<file path="src/rtl/alu_pkg.sv">
// Shared definitions for the ALU operation sequencer: opcodes, FSM states,
// iteration count and small opcode helpers.
package alu_pkg;

    // Number of shift-add / shift-subtract steps for a 4-bit operand.
    localparam int unsigned ITER_STEPS = 4;

    // Opcode map; 12..15 are illegal.
    localparam logic [3:0] OP_AND  = 4'd0;
    localparam logic [3:0] OP_NAND = 4'd1;
    localparam logic [3:0] OP_OR   = 4'd2;
    localparam logic [3:0] OP_NOR  = 4'd3;
    localparam logic [3:0] OP_XOR  = 4'd4;
    localparam logic [3:0] OP_XNOR = 4'd5;
    localparam logic [3:0] OP_NOT  = 4'd6;
    localparam logic [3:0] OP_SHL  = 4'd7;
    localparam logic [3:0] OP_ADD  = 4'd8;
    localparam logic [3:0] OP_SUB  = 4'd9;
    localparam logic [3:0] OP_MUL  = 4'd10;
    localparam logic [3:0] OP_DIV  = 4'd11;

    // Sequencer FSM states.
    typedef enum logic [1:0] {
        IDLE,
        ITER,
        DONE
    } state_t;

    // Which iterative algorithm the iteration unit runs.
    typedef enum logic {
        MODE_MUL,
        MODE_DIV
    } iter_mode_t;

    // True for opcodes outside the defined map.
    function automatic logic is_illegal_op(input logic [3:0] op);
        return op > OP_DIV;
    endfunction

    // True when the request needs the multi-cycle iteration unit.
    // DIV by zero is resolved immediately and never iterates.
    function automatic logic needs_iteration(input logic [3:0] op, input logic b_is_zero);
        return (op == OP_MUL) || ((op == OP_DIV) && !b_is_zero);
    endfunction

endpackage

</file>
<file path="src/rtl/alu_iter_unit.sv">
// Iterative multiply / divide engine. MUL is an LSB-first shift-add over the
// multiplier bits; DIV is an MSB-first restoring shift-subtract. Both take
// ITER_STEPS cycles after start; done is asserted during the final step and
// result then carries the value produced by that step.
module alu_iter_unit
    import alu_pkg::*;
#(
    parameter int unsigned WIDTH = 4
) (
    input  logic               clk,
    input  logic               reset,
    input  logic               start,
    input  iter_mode_t         mode,
    input  logic [WIDTH-1:0]   a,
    input  logic [WIDTH-1:0]   b,
    output logic               done,
    output logic [2*WIDTH-1:0] result
);

    localparam int unsigned CW = $clog2(ITER_STEPS);
    localparam logic [CW-1:0] LAST_STEP = CW'(ITER_STEPS - 1);

    logic               busy;
    iter_mode_t         mode_q;
    logic [CW-1:0]      step;

    // Multiply state: accumulator, left-shifting multiplicand, right-shifting multiplier.
    logic [2*WIDTH-1:0] acc;
    logic [2*WIDTH-1:0] mcand;
    logic [WIDTH-1:0]   mplier;

    // Divide state: partial remainder, quotient/dividend shift register, divisor.
    logic [WIDTH-1:0]   rem;
    logic [WIDTH-1:0]   quo;
    logic [WIDTH-1:0]   divisor;

    logic [2*WIDTH-1:0] acc_next;
    logic [WIDTH:0]     trial;
    logic [WIDTH:0]     trial_diff;
    logic [WIDTH-1:0]   rem_next;
    logic [WIDTH-1:0]   quo_next;

    // One step of each algorithm, evaluated from the current registers.
    always_comb begin
        acc_next   = acc + (mplier[0] ? mcand : '0);
        trial      = {rem, quo[WIDTH-1]};
        trial_diff = trial - {1'b0, divisor};
        if (trial >= {1'b0, divisor}) begin
            rem_next = trial_diff[WIDTH-1:0];
            quo_next = {quo[WIDTH-2:0], 1'b1};
        end else begin
            rem_next = trial[WIDTH-1:0];
            quo_next = {quo[WIDTH-2:0], 1'b0};
        end
    end

    // Final step is visible combinationally so the caller can register it
    // on the same edge that retires the iteration.
    always_comb begin
        done   = busy && (step == LAST_STEP);
        result = (mode_q == MODE_DIV) ? {rem_next, quo_next} : acc_next;
    end

    // Operand capture on start, then one algorithm step per cycle.
    always_ff @(posedge clk) begin
        if (reset) begin
            busy    <= 1'b0;
            mode_q  <= MODE_MUL;
            step    <= '0;
            acc     <= '0;
            mcand   <= '0;
            mplier  <= '0;
            rem     <= '0;
            quo     <= '0;
            divisor <= '0;
        end else if (start) begin
            busy    <= 1'b1;
            mode_q  <= mode;
            step    <= '0;
            acc     <= '0;
            mcand   <= {{WIDTH{1'b0}}, a};
            mplier  <= b;
            rem     <= '0;
            quo     <= a;
            divisor <= b;
        end else if (busy) begin
            acc    <= acc_next;
            mcand  <= mcand << 1;
            mplier <= mplier >> 1;
            rem    <= rem_next;
            quo    <= quo_next;
            step   <= step + 1'b1;
            if (done) begin
                busy <= 1'b0;
            end
        end
    end

endmodule

</file>
<file path="src/rtl/alu_op_sequencer.sv">
// Valid/ready front end for the 4-bit ALU. Single-cycle ops (logic, shift,
// add, subtract, DIV by zero, illegal opcodes) are evaluated at accept; MUL
// and DIV are handed to alu_iter_unit. Results and flags are registered and
// held until the consumer takes them.
module alu_op_sequencer
    import alu_pkg::*;
#(
    parameter int unsigned WIDTH = 4
) (
    input  logic               clk,
    input  logic               reset,
    input  logic               in_valid,
    output logic               in_ready,
    input  logic [3:0]         op,
    input  logic [WIDTH-1:0]   a,
    input  logic [WIDTH-1:0]   b,
    input  logic               cin,
    output logic               out_valid,
    input  logic               out_ready,
    output logic [2*WIDTH-1:0] result,
    output logic               flag_cb,
    output logic               flag_div0,
    output logic               flag_illegal
);

    state_t             state;
    logic               accept;
    logic               iterative;
    logic               b_zero;

    logic [WIDTH:0]     sum;
    logic [WIDTH:0]     diff;
    logic [WIDTH-1:0]   r_low;
    logic [2*WIDTH-1:0] q_result;
    logic               q_cb;
    logic               q_div0;
    logic               q_illegal;

    logic               iter_done;
    logic [2*WIDTH-1:0] iter_result;
    iter_mode_t         iter_mode;

    // Handshake and request classification.
    always_comb begin
        in_ready  = (state == IDLE) && !reset;
        accept    = in_valid && in_ready;
        b_zero    = (b == '0);
        iterative = needs_iteration(op, b_zero);
        iter_mode = (op == OP_DIV) ? MODE_DIV : MODE_MUL;
    end

    // Single-cycle datapath. The subtract's extra top bit is the sign of
    // a - b - cin, which is exactly the borrow-out.
    always_comb begin
        sum       = {1'b0, a} + {1'b0, b} + {{WIDTH{1'b0}}, cin};
        diff      = {1'b0, a} - {1'b0, b} - {{WIDTH{1'b0}}, cin};
        r_low     = '0;
        q_cb      = 1'b0;
        q_div0    = 1'b0;
        q_illegal = 1'b0;
        q_result  = '0;
        case (op)
            OP_AND:  r_low = a & b;
            OP_NAND: r_low = ~(a & b);
            OP_OR:   r_low = a | b;
            OP_NOR:  r_low = ~(a | b);
            OP_XOR:  r_low = a ^ b;
            OP_XNOR: r_low = ~(a ^ b);
            OP_NOT:  r_low = ~a;
            OP_SHL:  r_low = {a[WIDTH-2:0], 1'b0};
            OP_ADD: begin
                r_low = sum[WIDTH-1:0];
                q_cb  = sum[WIDTH];
            end
            OP_SUB: begin
                r_low = diff[WIDTH-1:0];
                q_cb  = diff[WIDTH];
            end
            default: begin
                r_low     = '0;
                q_illegal = is_illegal_op(op);
            end
        endcase
        if ((op == OP_DIV) && b_zero) begin
            q_result = {a, {WIDTH{1'b1}}};
            q_div0   = 1'b1;
        end else begin
            q_result = {{WIDTH{1'b0}}, r_low};
        end
    end

    alu_iter_unit #(
        .WIDTH (WIDTH)
    ) u_iter (
        .clk    (clk),
        .reset  (reset),
        .start  (accept && iterative),
        .mode   (iter_mode),
        .a      (a),
        .b      (b),
        .done   (iter_done),
        .result (iter_result)
    );

    // Sequencer FSM with registered result, flags and out_valid.
    always_ff @(posedge clk) begin
        if (reset) begin
            state        <= IDLE;
            out_valid    <= 1'b0;
            result       <= '0;
            flag_cb      <= 1'b0;
            flag_div0    <= 1'b0;
            flag_illegal <= 1'b0;
        end else begin
            case (state)
                IDLE: begin
                    if (accept) begin
                        if (iterative) begin
                            state <= ITER;
                        end else begin
                            result       <= q_result;
                            flag_cb      <= q_cb;
                            flag_div0    <= q_div0;
                            flag_illegal <= q_illegal;
                            out_valid    <= 1'b1;
                            state        <= DONE;
                        end
                    end
                end
                ITER: begin
                    if (iter_done) begin
                        result       <= iter_result;
                        flag_cb      <= 1'b0;
                        flag_div0    <= 1'b0;
                        flag_illegal <= 1'b0;
                        out_valid    <= 1'b1;
                        state        <= DONE;
                    end
                end
                DONE: begin
                    if (out_ready) begin
                        out_valid <= 1'b0;
                        state     <= IDLE;
                    end
                end
                default: state <= IDLE;
            endcase
        end
    end

endmodule

</file>
<file path="config.mk">
export PLATFORM = ihp-sg13g2
export DESIGN_NAME = alu_op_sequencer
export DESIGN_NICKNAME = d
export VERILOG_FILES = /design/src/rtl/alu_pkg.sv /design/src/rtl/alu_iter_unit.sv /design/src/rtl/alu_op_sequencer.sv
export SDC_FILE = /design/constraint.sdc
export NUM_CORES = 1
export LEC_CHECK = 0
export ABC_AREA = 0
export BUFFER_PORTS_ARGS = -buffer_cell sg13g2_buf_2
export CORE_AREA = 17 17 132 135
export CTS_BUF_LIST = sg13g2_buf_8 sg13g2_buf_16
export DETAILED_ROUTE_END_ITERATION = 8
export DIE_AREA = 0 0 149 152
export PLACE_DENSITY = 0.77
export SLEW_MARGIN = 10
export SYNTH_ARGS = -nofsm -noshare
export SYNTH_HDL_FRONTEND = slang
export SYNTH_SLANG_ARGS = --single-unit
</file>
<file path="constraint.sdc">
create_clock -name clk -period 1.3 [get_ports clk]
set_input_delay 0.26 -clock clk [delete_from_list [all_inputs] [get_ports clk]]
set_output_delay 0.26 -clock clk [all_outputs]
set_load 0.005 [all_outputs]
</file>
==> reports/qor.csv, run 1 <==
stage,metric,value,unit
floorplan,number_of_top_level_pins,30,
cells_and_area,final_layout_size_suffix_gt1_share,13.6,%
clock_network,clockBufferDepth,2,
clock_network,tritoncts,built,
floorplan,floorplan.core_area,0.0130,mm²
timing,fin_worst_hold_slack,0.243,ns
global_routing,antenna_found_initial,0,
pwr,power.static_leakage,299,nW
routing,route.metal3.wl,6750,µm
routing,first_iter_violations,407,
global_routing,globalRoute.busiestLayer,Metal2,
status,status,"complete, but fails checks",
pwr,power_per_cell_area,391,mW/mm²
clock_network,clk_pin_slew_worst_paths,0.03,ns
yosys,post_synth_instance_area,0.00716,mm²
global_routing,gr-usage-all-layers,9.61,%
worst_setup_path,r2r_slack,-0.15,ns
worst_setup_path,worst_path_largest_cell_delay,0.20,ns
yosys,synth.mux.area_fraction,2.28,%
yosys,ys_ff_latch,50,
pwr,worst_ir_drop_vdd,7640,µV
floorplan,floorplan.initialDensity,55.0,%
hold_path,worstHoldPathType,in2reg,
global_routing,grt_pass1_vias,4293,
yosys,synth-xor-area-share,6.08,%
yosys,synth.distinct_cells,36,
global_routing,metal3_usage,14.6,%
status,violations,setup timing,
timing,finalCriticalPeriod,1.45,ns
floorplan,rows,30,
floorplan,fp.dieW,149,µm
cells_and_area,layout.nets,742,
timing,clock.fmax,689,MHz
worst_setup_path,critPathKind,reg2reg,
yosys,netlist_top_cells_count,"58 x nand2_1, 57 x a21oi_1, 53 x o21ai_1",
place,placed_cell_area,0.00848,mm²
timing,unrepaired_setup_endpoints_after_global_routing,yes,
clock_network,cts.sinks,50,
yosys,synthDominantCellAreaShare,34.2,%
cells_and_area,final_design_area_no_fill,0.00903,mm²
yosys,synth-warning-count,1,
yosys,synth_simple_gate_area_share,29.0,%
yosys,yosysSeqAreaShare,34.2,%
clock_network,hold_buffers,0,
yosys,combinational_family_with_the_most_area_after_synthesis,simple AND/OR/NAND/NOR gates,
floorplan,die_h,152,µm
clock_network,cts_inserted_buffers,9,
yosys,syn_inst,531,
timing,max_fanout_violation_count,0,
worst_setup_path,worst_setup_path_end_kind,flip-flop,
routing,metal4_length,1410,µm
clock_network,clk_root_buffer_cell,buf_8,
place,place.detailed.hpwl,12800,µm
timing,setup_viol_count_final,8,
timing,finalClockSkew,0.00421,ns
worst_setup_path,cp_slowest_cell,and4_1,
global_routing,global_route_wire_length_before_repair,25700,µm
routing,drt-metal2-wl,8280,µm
clock_network,htree_num_levels,3,
yosys,synth_area_per_cell,13.5,µm²
timing,worst_slew_pin_slew,0.231,ns
yosys,synth_top_cells_by_area,"dfrbpq_1 34%, a21oi_1 7.2%, o21ai_1 6.7%",
global_routing,groute.layer.metal4.usage,0.940,%
floorplan,die-area,0.0226,mm²
yosys,ys.flop_type,dfrbpq_1,
timing,timing.final.crit_share,112,%
place,portbufs,29,
timing,final-max-slew-violation-count,0,
global_routing,grt_use_metal2,23.9,%
routing,drtAntennaViolNets,0,
routing,drt_first_pass_iters,5,
cells_and_area,finish.utilization,69.4,%
floorplan,tap-cell-count,0,
worst_setup_path,critPathLaunchType,flip-flop,
routing,detail_route.drc_violations,0,
clock_network,clk_latency,0.18,ns
timing,fin_ws,-0.151,ns
flow_run,max_cap_viol_count,0,
timing,timing.slew.headroom,90.8,%
yosys,synth_compound_area_share,20.5,%
yosys,synthMostInstantiatedCell,nand2_1,
global_routing,grt_start_max_net_pins,9,
cells_and_area,antennaDiodeCount,0,
yosys,biggest_area_consumer_among_synthesized_cells,dfrbpq_1,
routing,via_per_inst,6.02,
timing,timing_hold_violations_final,0,
routing,final_wl,16400,µm
global_routing,overflow,0,
worst_setup_path,timing.critical_path.fanout_max,4,
worst_setup_path,cp_cell_sequence,a22oi_1 > o21ai_1 > a21o_1 > and4_1 > buf_2 > xor2_1 > buf_2 > a21o_1 > a21oi_1,
worst_setup_path,worstPathArrival,1.51,ns
worst_setup_path,worst-endpoint-required,1.36,ns
routing,dr_total_vias,4398,
routing,drt-wirelength-per-cell,22.5,µm
cells_and_area,syn_to_final_growth,26.1,%
place,routability_driven_placement_congestion_ratio,0.488,
-- flip-flops by register name, summed over array words and instances, names as in the netlist --
signal          flops
u_iter.mode_q       1
u_iter.step         2
result              8
u_iter.mcand        8
u_iter.acc          8
u_iter.rem          4
flag_div0           1
u_iter.busy         1
flag_illegal        1
u_iter.divisor      4
state               2
flag_cb             1
u_iter.quo          4
u_iter.mplier       4
out_valid           1
-- cells by family (layout without fill, tap and decap cells) --
group                  after synthesis  after routing
multiplexers                         9              9
other                                1             50
buffers and inverters               65            215
XOR/XNOR                            30             30
AO/OA/AOI/OAI                      146            146
flip-flops                          50             50
AND/OR/NAND/NOR                    230            230
-- worst max-delay path, delay by kind of cell, from the launching register on --
| family | cells | cell delay [ns] |
|---|---|---|
| compound gates | 5 | 0.61 |
| xor+xnor | 1 | 0.13 |
| buf+inv | 2 | 0.21 |
| flops | 1 | 0.19 |
| simple gates | 1 | 0.20 |
-- stage by stage --
step                worst slack [ns]  setup TNS [ns]  std cells  total power [mW]
floorplan                    -0.0299         -0.0826        580              2.42
global placement              -0.129           -1.18        699              2.55
detailed placement            -0.202           -2.27        699              2.56
CTS                          -0.0930          -0.279        723              3.49
global route                  -0.211           -1.43        730              3.63
finish                        -0.151          -0.521        730              3.53
-- timing repair --
item | 4_1_cts | 5_1_grt
endpoints found under the setup margin | 8 | 17
gates cloned | 0 | 0
resized for setup | 13 | 19
setup buffers | 8 | 14
pin swaps | 29 | 26
-- layout make-up --
class / instances / area (µm²)
Sequential cell: 50 / 2460
Timing Repair Buffer: 183 / 1650
Clock inverter: 7 / 38.1
Inverter: 16 / 88.9
Fill cell: 649 / 3980
Multi-Input combinational cell: 415 / 4210
Tie cell: 50 / 363
Clock buffer: 9 / 212
-- final timing paths --
check	start	to	cells after the start
setup / recovery	u_iter.acc[0]$_SDFFE_PP0P_	u_iter.acc[6]$_SDFFE_PP0P_	9
hold / removal	out_ready	out_valid$_SDFFE_PP0P_	2
setup reg to reg	u_iter.acc[0]$_SDFFE_PP0P_	u_iter.acc[6]$_SDFFE_PP0P_	9
hold reg to reg	flag_cb$_SDFFE_PP0P_	flag_cb$_SDFFE_PP0P_	2
-- per-layer routing --
layer / vias up / share of wire, %
Metal5: - / 0
Metal1: 2224 / -
Metal2: 1967 / 50
Metal4: 0 / 8.6
Metal3: 207 / 41
-- cell usage in the layout (no fill, tap or decap), types with 7 or more instances in the layout --
cell type,instances
nor2_1,41
xnor2_1,18
inv_1,22
nand2b_1,19
nor2b_1,9
buf_8,20
tiehi,50
o21ai_1,53
and2_1,14
buf_2,47
mux2_1,7
nand2_1,57
nand3_1,25
nor3_1,13
a21oi_1,52
dfrbpq_1,44
buf_1,121
a21o_1,16
a221oi_1,14
xor2_1,12
-- report_power, final --
part	internal, mW	switching (mW)
logic	0.201	0.248
clock network	0.526	0.412
registers	2.12	0.0170
total	2.85	0.677
Power figures use the tool's default switching activity.
==> run 2: changes to the inputs <==
CELL_PAD_IN_SITES_DETAIL_PLACEMENT = 1   (was default)
CELL_PAD_IN_SITES_GLOBAL_PLACEMENT = 2   (was default)
CORE_AREA = 17 17 173 176   (was 17 17 132 135)
DIE_AREA = 0 0 190 193   (was 0 0 149 152)
PLACE_DENSITY = default   (was 0.77)
PLACE_DENSITY_LB_ADDON = 0.1   (was default)
==> run 2 against run 1 <==
The run still ends with setup timing unresolved. Highest routed layer unchanged. Sequential share of layout area shrank 0.16 points. Sequential cell count unchanged. Utilization down 32 points. Total power is 1.1% higher. Non-clock buffer count is 10 higher. Design area rose by 0.82%. Sequential power barely moved. Clock skew is 0.0031 ns higher. Die area increased by 62%.
==> reports/qor.csv, run 2 (same netlist as run 1, synthesis figures left out) <==
stage,metric,value,unit,change
clock_network,clk_latency,0.18,ns,about the same
worst_setup_path,r2r_slack,-0.04,ns,+0.11 ns
routing,drt_first_pass_iters,4,,-1
routing,dr_total_vias,4222,,-4.0%
status,status,"complete, but fails checks",,
cells_and_area,layout.nets,752,,+1.3%
pwr,switchingPower,0.722,mW,+6.7%
place,place.detailed.hpwl,15600,µm,+22%
global_routing,antenna_found_initial,0,,unchanged
floorplan,floorplan.core_area,0.0241,mm²,+85%
routing,first_iter_violations,252,,-38%
floorplan,die_h,193,µm,+27%
floorplan,tap-cell-count,0,,unchanged
global_routing,grt_start_max_net_pins,9,,unchanged
clock_network,clockBufferDepth,2,,unchanged
timing,fin_worst_hold_slack,0.235,ns,-0.00810 ns
place,post-place-ws,-0.278,ns,-0.0761 ns
cells_and_area,mostFrequentLayoutCells,"120 x buf_1, 62 x buf_2, 57 x nand2_1, 53 x o21ai_1, 52 x a21oi_1",,
floorplan,rows,41,,+37%
worst_setup_path,timing.critical_path.fanout_max,4,,unchanged
worst_setup_path,worstPathArrival,1.42,ns,-0.09 ns
cells_and_area,antennaDiodeCount,0,,unchanged
timing,unrepaired_setup_endpoints_after_global_routing,yes,,
clock_network,tritoncts,built,,
clock_network,htree_num_levels,3,,unchanged
timing,timing_hold_violations_final,0,,unchanged
pwr,intPower,2.84,mW,-0.26%
timing,final-max-slew-violation-count,0,,unchanged
timing,fin_ws,-0.0620,ns,+0.0894 ns
pwr,power_per_cell_area,392,mW/mm²,+0.27%
global_routing,gr-usage-all-layers,7.26,%,-2.3 points
routing,drtAntennaViolNets,0,,unchanged
timing,setup_viol_count_final,6,,-2
routing,detail_route.drc_violations,0,,unchanged
timing,finalClockSkew,0.00736,ns,+0.00315 ns
cells_and_area,syn_to_final_growth,27.1,%,
worst_setup_path,critPathLaunchType,primary input,,
pwr,power.sequential.fraction,60.0,%,-0.6 points
clock_network,cts_inserted_buffers,9,,unchanged
pwr,power.static_leakage,898,nW,+200%
hold_path,worstHoldPathType,in2reg,,
routing,final_wl,19400,µm,+18%
clock_network,hold_buffers,0,,unchanged
cells_and_area,final_layout_size_suffix_gt1_share,16.1,%,+2.5 points
worst_setup_path,worst_setup_path_end_kind,flip-flop,,
cells_and_area,biggestRegsByFlops,"result: 8 flops, u_iter.acc: 8 flops, u_iter.mcand: 8 flops",,
timing,max_fanout_violation_count,0,,unchanged
pwr,p_sw_share,20.3,%,+1.1 points
pwr,combinationalPowerShare,12.6,%,-0.2 points
timing,timing.final.crit_share,105,%,-6.9 points
pwr,power.clock.fraction,27.4,%,+0.8 points
clock_network,clk_pin_slew_worst_paths,0.04,ns,about the same
timing,timing.slew.headroom,90.2,%,-0.54 points
floorplan,fp.dieW,190,µm,+28%
floorplan,die-area,0.0367,mm²,+62%
pwr,worst_ir_drop_vdd,10800,µV,+41%
clock_network,clk_root_buffer_cell,buf_8,,
timing,finalCriticalPeriod,1.36,ns,-0.0895 ns
cells_and_area,finish.utilization,37.8,%,-32 points
timing,clock.fmax,734,MHz,+6.6%
global_routing,grt_pass1_vias,4549,,+6.0%
status,violations,setup timing,,
worst_setup_path,critPathKind,in2reg,,
routing,via_per_inst,5.71,,-5.3%
floorplan,floorplan.initialDensity,29.7,%,-25 points
cells_and_area,final.fill_count,1859,,+190%
timing,worst_slew_pin_slew,0.245,ns,+0.0136 ns
global_routing,global_route_wire_length_before_repair,30300,µm,+18%
clock_network,cts.sinks,50,,unchanged
global_routing,overflow,0,,unchanged
worst_setup_path,worst-endpoint-required,1.36,ns,about the same
place,portbufs,29,,unchanged
flow_run,max_cap_viol_count,0,,unchanged
cells_and_area,leading_cell_type_in_the_layout_fill_and_taps_excluded,buf_1,,
routing,drt-wirelength-per-cell,26.2,µm,+16%
place,routability_driven_placement_congestion_ratio,0.491,,+0.49%
floorplan,number_of_top_level_pins,30,,unchanged
[run 2: cell count changes in the layout (fill, tap and decap cells not counted), moves of 3 or more]
cell	delta
dfrbpq_2	+3
buf_8	-4
dfrbpq_1	-3
buf_2	+15
nor2_1	-3
nor2_2	+3
[run 2: power by group through the flow]
stage	combinational [mW]	sequential, mW	clock [mW]
after floorplan	0.267	2.15	0
after detailed placement	0.429	2.16	0
after global placement	0.421	2.16	0
final	0.450	2.14	0.977
after CTS	0.439	2.13	1.01
after global routing	0.502	2.14	1.08
[run 2: area by class of cell]
cell class | count | area (µm²) | area share, %
multi-input cells | 415 | 4250 | 46.7
flip-flops and latches | 50 | 2470 | 27.1
repair buffers | 193 | 1690 | 18.5
tie cells | 50 | 363 | 3.99
clock buffers | 9 | 212 | 2.33
inverters | 16 | 88.9 | 0.977
clock inverters | 7 | 38.1 | 0.419
[run 2: routing by layer]
metal / wire length (µm) / up-vias / global-route usage, %
Metal5: 0 / - / 0
Metal4: 388 / 0 / 0.0124
Metal3: 8470 / 61 / 11.2
Metal2: 10500 / 1912 / 18.7
Metal1: - / 2249 / -
[run 2: worst paths after layout]
kind	start	to	depth (start not counted)
worst max-delay path	cin	result[2]$_SDFFE_PP0P_	9
worst min-delay path	out_ready	out_valid$_SDFFE_PP0P_	2
worst max register to register	u_iter.mcand[1]$_SDFFE_PP0P_	result[7]$_SDFFE_PP0P_	7
worst min register to register	flag_cb$_SDFFE_PP0P_	flag_cb$_SDFFE_PP0P_	2
[run 2: what timing repair did]
item,4_1_cts,5_1_grt
gates resized for setup,17,23
endpoints found under the setup margin,11,18
setup buffers,16,2
pin swaps,27,39
[run 2: critical path: stages]
cell	delay [ns]
buf_2	0.08
buf_2	0.10
o21ai_1	0.10
a21o_1	0.12
nand3_1	0.10
a221oi_1	0.19
xnor2_1	0.14
a221oi_1	0.22
o21ai_1	0.10
[run 2: stage by stage]
stage	TNS, ns	power, mW	instance area (µm²)	std cells
6_report	-0.162	3.56	9100	740
5_1_grt	-1.12	3.72	9100	740
4_1_cts	-0.150	3.58	8980	742
3_5_place_dp	-4.20	2.59	8540	710
3_3_place_gp	-3.40	2.58	8540	710
2_1_floorplan	-0.0826	2.42	7530	580
==> run 3: changes to the inputs <==
CORE_AREA = 24 24 180 183   (was 17 17 173 176)
DIE_AREA = 0 0 204 207   (was 0 0 190 193)
TNS_END_PERCENT = 1   (was default)
==> run 3 against run 2 <==
The run still ends with setup timing unresolved. Die area grew 15%. Largest power group unchanged. Setup slack lost 0.028 ns. Global-route usage shrank 1.1 points. First-iteration DRC count shrank 40%. Largest cell class unchanged.
==> reports/qor.csv, run 3 (same netlist as run 1, synthesis figures left out) <==
stage,metric,value,unit,change
timing,timing_hold_violations_final,0,,unchanged
routing,first_iter_violations,151,,-40%
clock_network,clk_root_buffer_cell,buf_8,,
clock_network,clockBufferDepth,2,,unchanged
timing,unrepaired_setup_endpoints_after_global_routing,yes,,
worst_setup_path,timing.critical_path.fanout_max,4,,unchanged
place,portbufs,29,,unchanged
floorplan,die-area,0.0422,mm²,+15%
pwr,power.static_leakage,909,nW,+1.2%
place,place.detailed.hpwl,15800,µm,+1.5%
cells_and_area,syn_to_final_growth,25.5,%,
routing,via_per_inst,5.75,,+0.78%
routing,drt_first_pass_iters,4,,unchanged
floorplan,fp.dieW,204,µm,+7.4%
cells_and_area,final_layout_size_suffix_gt1_share,13.5,%,-2.6 points
worst_setup_path,critical_path_depth,7,,-2
timing,timing.slew.headroom,89.5,%,-0.77 points
routing,dr_total_vias,4186,,-0.85%
worst_setup_path,critPathLaunchType,flip-flop,,
clock_network,htree_num_levels,3,,unchanged
flow_run,max_cap_viol_count,0,,unchanged
worst_setup_path,worst-endpoint-required,1.36,ns,about the same
cells_and_area,multi_input_area,0.00421,mm²,-0.90%
status,status,"complete, but fails checks",,
clock_network,cts.sinks,50,,unchanged
timing,fin_worst_hold_slack,0.237,ns,+0.00145 ns
cells_and_area,fin_cells,728,,-1.6%
global_routing,gr-usage-all-layers,6.20,%,-1.1 points
clock_network,tritoncts,built,,
global_routing,grt_use_metal2,15.2,%,-3.5 points
timing,max_fanout_violation_count,0,,unchanged
routing,drt-wirelength-per-cell,26.1,µm,-0.31%
cells_and_area,final.fill_count,1867,,+0.43%
floorplan,tap-cell-count,0,,unchanged
worst_setup_path,cp_cell_sequence,a22oi_1 > o21ai_1 > a21o_1 > and4_1 > mux2_2 > a21oi_2 > mux2_1,,
timing,fin_ws,-0.0903,ns,-0.0283 ns
timing,setup-tns-final,-0.519,ns,-0.357 ns
cells_and_area,final_design_area_no_fill,0.00898,mm²,-1.3%
routing,detail_route.drc_violations,0,,unchanged
global_routing,globalRoute.busiestLayer,Metal2,,
floorplan,rows,41,,unchanged
routing,final_wl,19000,µm,-1.9%
worst_setup_path,critPathKind,reg2reg,,
global_routing,grt_pass1_vias,4698,,+3.3%
worst_setup_path,critical_path_buf_inv_count,0,,-2
place,routability_driven_placement_congestion_ratio,0.484,,-1.3%
worst_setup_path,worstPathArrival,1.45,ns,+0.03 ns
worst_setup_path,cp_top_family,compound AO/OA/AOI/OAI gates,,
worst_setup_path,cp_slowest_cell,mux2_2,,
cells_and_area,mostFrequentLayoutCells,"119 x buf_1, 54 x nand2_1, 54 x a21oi_1, 53 x o21ai_1",,
floorplan,die_h,207,µm,+7.3%
timing,finalCriticalPeriod,1.39,ns,+0.0283 ns
place,post-place-ws,-0.278,ns,+0.0000240 ns
timing,timing.final.crit_share,107,%,+2.2 points
floorplan,number_of_top_level_pins,30,,unchanged
clock_network,clk_pin_slew_worst_paths,0.03,ns,about the same
floorplan,floorplan.initialDensity,29.6,%,-0.091 points
pwr,power_per_cell_area,394,mW/mm²,+0.68%
global_routing,grt_start_max_net_pins,9,,unchanged
cells_and_area,antennaDiodeCount,0,,unchanged
cells_and_area,layout.nets,740,,-1.6%
worst_setup_path,worst_setup_path_end_kind,flip-flop,,
place,placed_cell_area,0.00857,mm²,+0.34%
worst_setup_path,reg2regPathDepth,7,,unchanged
cells_and_area,biggestRegsByFlops,"result: 8 flops, u_iter.acc: 8 flops, u_iter.mcand: 8 flops",,
pwr,fin_total_pwr,3.54,mW,-0.61%
clock_network,cts_inserted_buffers,9,,unchanged
hold_path,worstHoldPathCells,2,,unchanged
timing,final-max-slew-violation-count,0,,unchanged
cells_and_area,finish.utilization,37.2,%,-0.60 points
pwr,worst_ir_drop_vdd,9170,µV,-15%
timing,worst_slew_pin_slew,0.264,ns,+0.0192 ns
global_routing,overflow,0,,unchanged
cells_and_area,leading_cell_type_in_the_layout_fill_and_taps_excluded,buf_1,,
clock_network,clk_latency,0.18,ns,about the same
global_routing,global_route_wire_length_before_repair,30600,µm,+1.0%
worst_setup_path,worst_path_largest_cell_delay,0.23,ns,about the same
global_routing,metal3_usage,10.1,%,-1.2 points
floorplan,floorplan.core_area,0.0242,mm²,+0.31%
timing,setup_viol_count_final,11,,+5
routing,drtAntennaViolNets,0,,unchanged
cells_and_area,ff_latch_area,0.00246,mm²,-0.29%
place,placedCellCount,709,,-0.14%
status,violations,setup timing,,
hold_path,worstHoldPathType,in2reg,,
global_routing,antenna_found_initial,0,,unchanged
timing,finalClockSkew,0.00656,ns,-0.000791 ns
timing,clock.fmax,719,MHz,-2.0%
global_routing,groute.layer.metal4.usage,0.0952,%,+0.083 points
## run 3: cell types whose count changed in the layout (fill, tap and decap cells not counted), moves of 2 or more
cell / previous run / this run
a21oi_2: 5 / 3
nand2_2: 2 / 5
nor2_2: 6 / 3
dfrbpq_1: 41 / 45
a21oi_1: 52 / 54
buf_2: 62 / 50
dfrbpq_2: 9 / 5
nor2_1: 38 / 41
nand2_1: 57 / 54
## run 3: worst paths after layout
path / start / endpoint / slack (ns)
worst min register to register: flag_cb$_SDFFE_PP0P_ / flag_cb$_SDFFE_PP0P_ / 0.30
worst max register to register: u_iter.mcand[0]$_SDFFE_PP0P_ / u_iter.acc[7]$_SDFFE_PP0P_ / -0.09
worst max-delay path: u_iter.mcand[0]$_SDFFE_PP0P_ / u_iter.acc[7]$_SDFFE_PP0P_ / -0.09
worst min-delay path: out_ready / out_valid$_SDFFE_PP0P_ / 0.24
## run 3: area by class of cell
class | instances | share of cell area [%]
multi-input cells | 415 | 46.8
flip-flops and latches | 50 | 27.4
repair buffers | 181 | 18.0
tie cells | 50 | 4.04
clock buffers | 9 | 2.36
inverters | 16 | 0.989
clock inverters | 7 | 0.424
## run 3: routing by layer
layer	vias up	routed length, µm
Metal1	2220	-
Metal2	1936	10200
Metal3	30	8620
Metal4	0	183
Metal5	-	0
## run 3: repair_timing
| action | CTS | global route |
|---|---|---|
| hold buffers | 0 | 0 |
| setup buffers | 2 | 1 |
| gates resized for setup | 12 | 13 |
| setup endpoints to repair | 17 | 29 |
| pin swaps | 20 | 7 |
| gates cloned | 0 | 0 |
## run 3: power breakdown
group | internal (mW) | switching (mW)
Sequential | 2.12 | 0.0168
Combinational | 0.192 | 0.252
Clock | 0.527 | 0.434
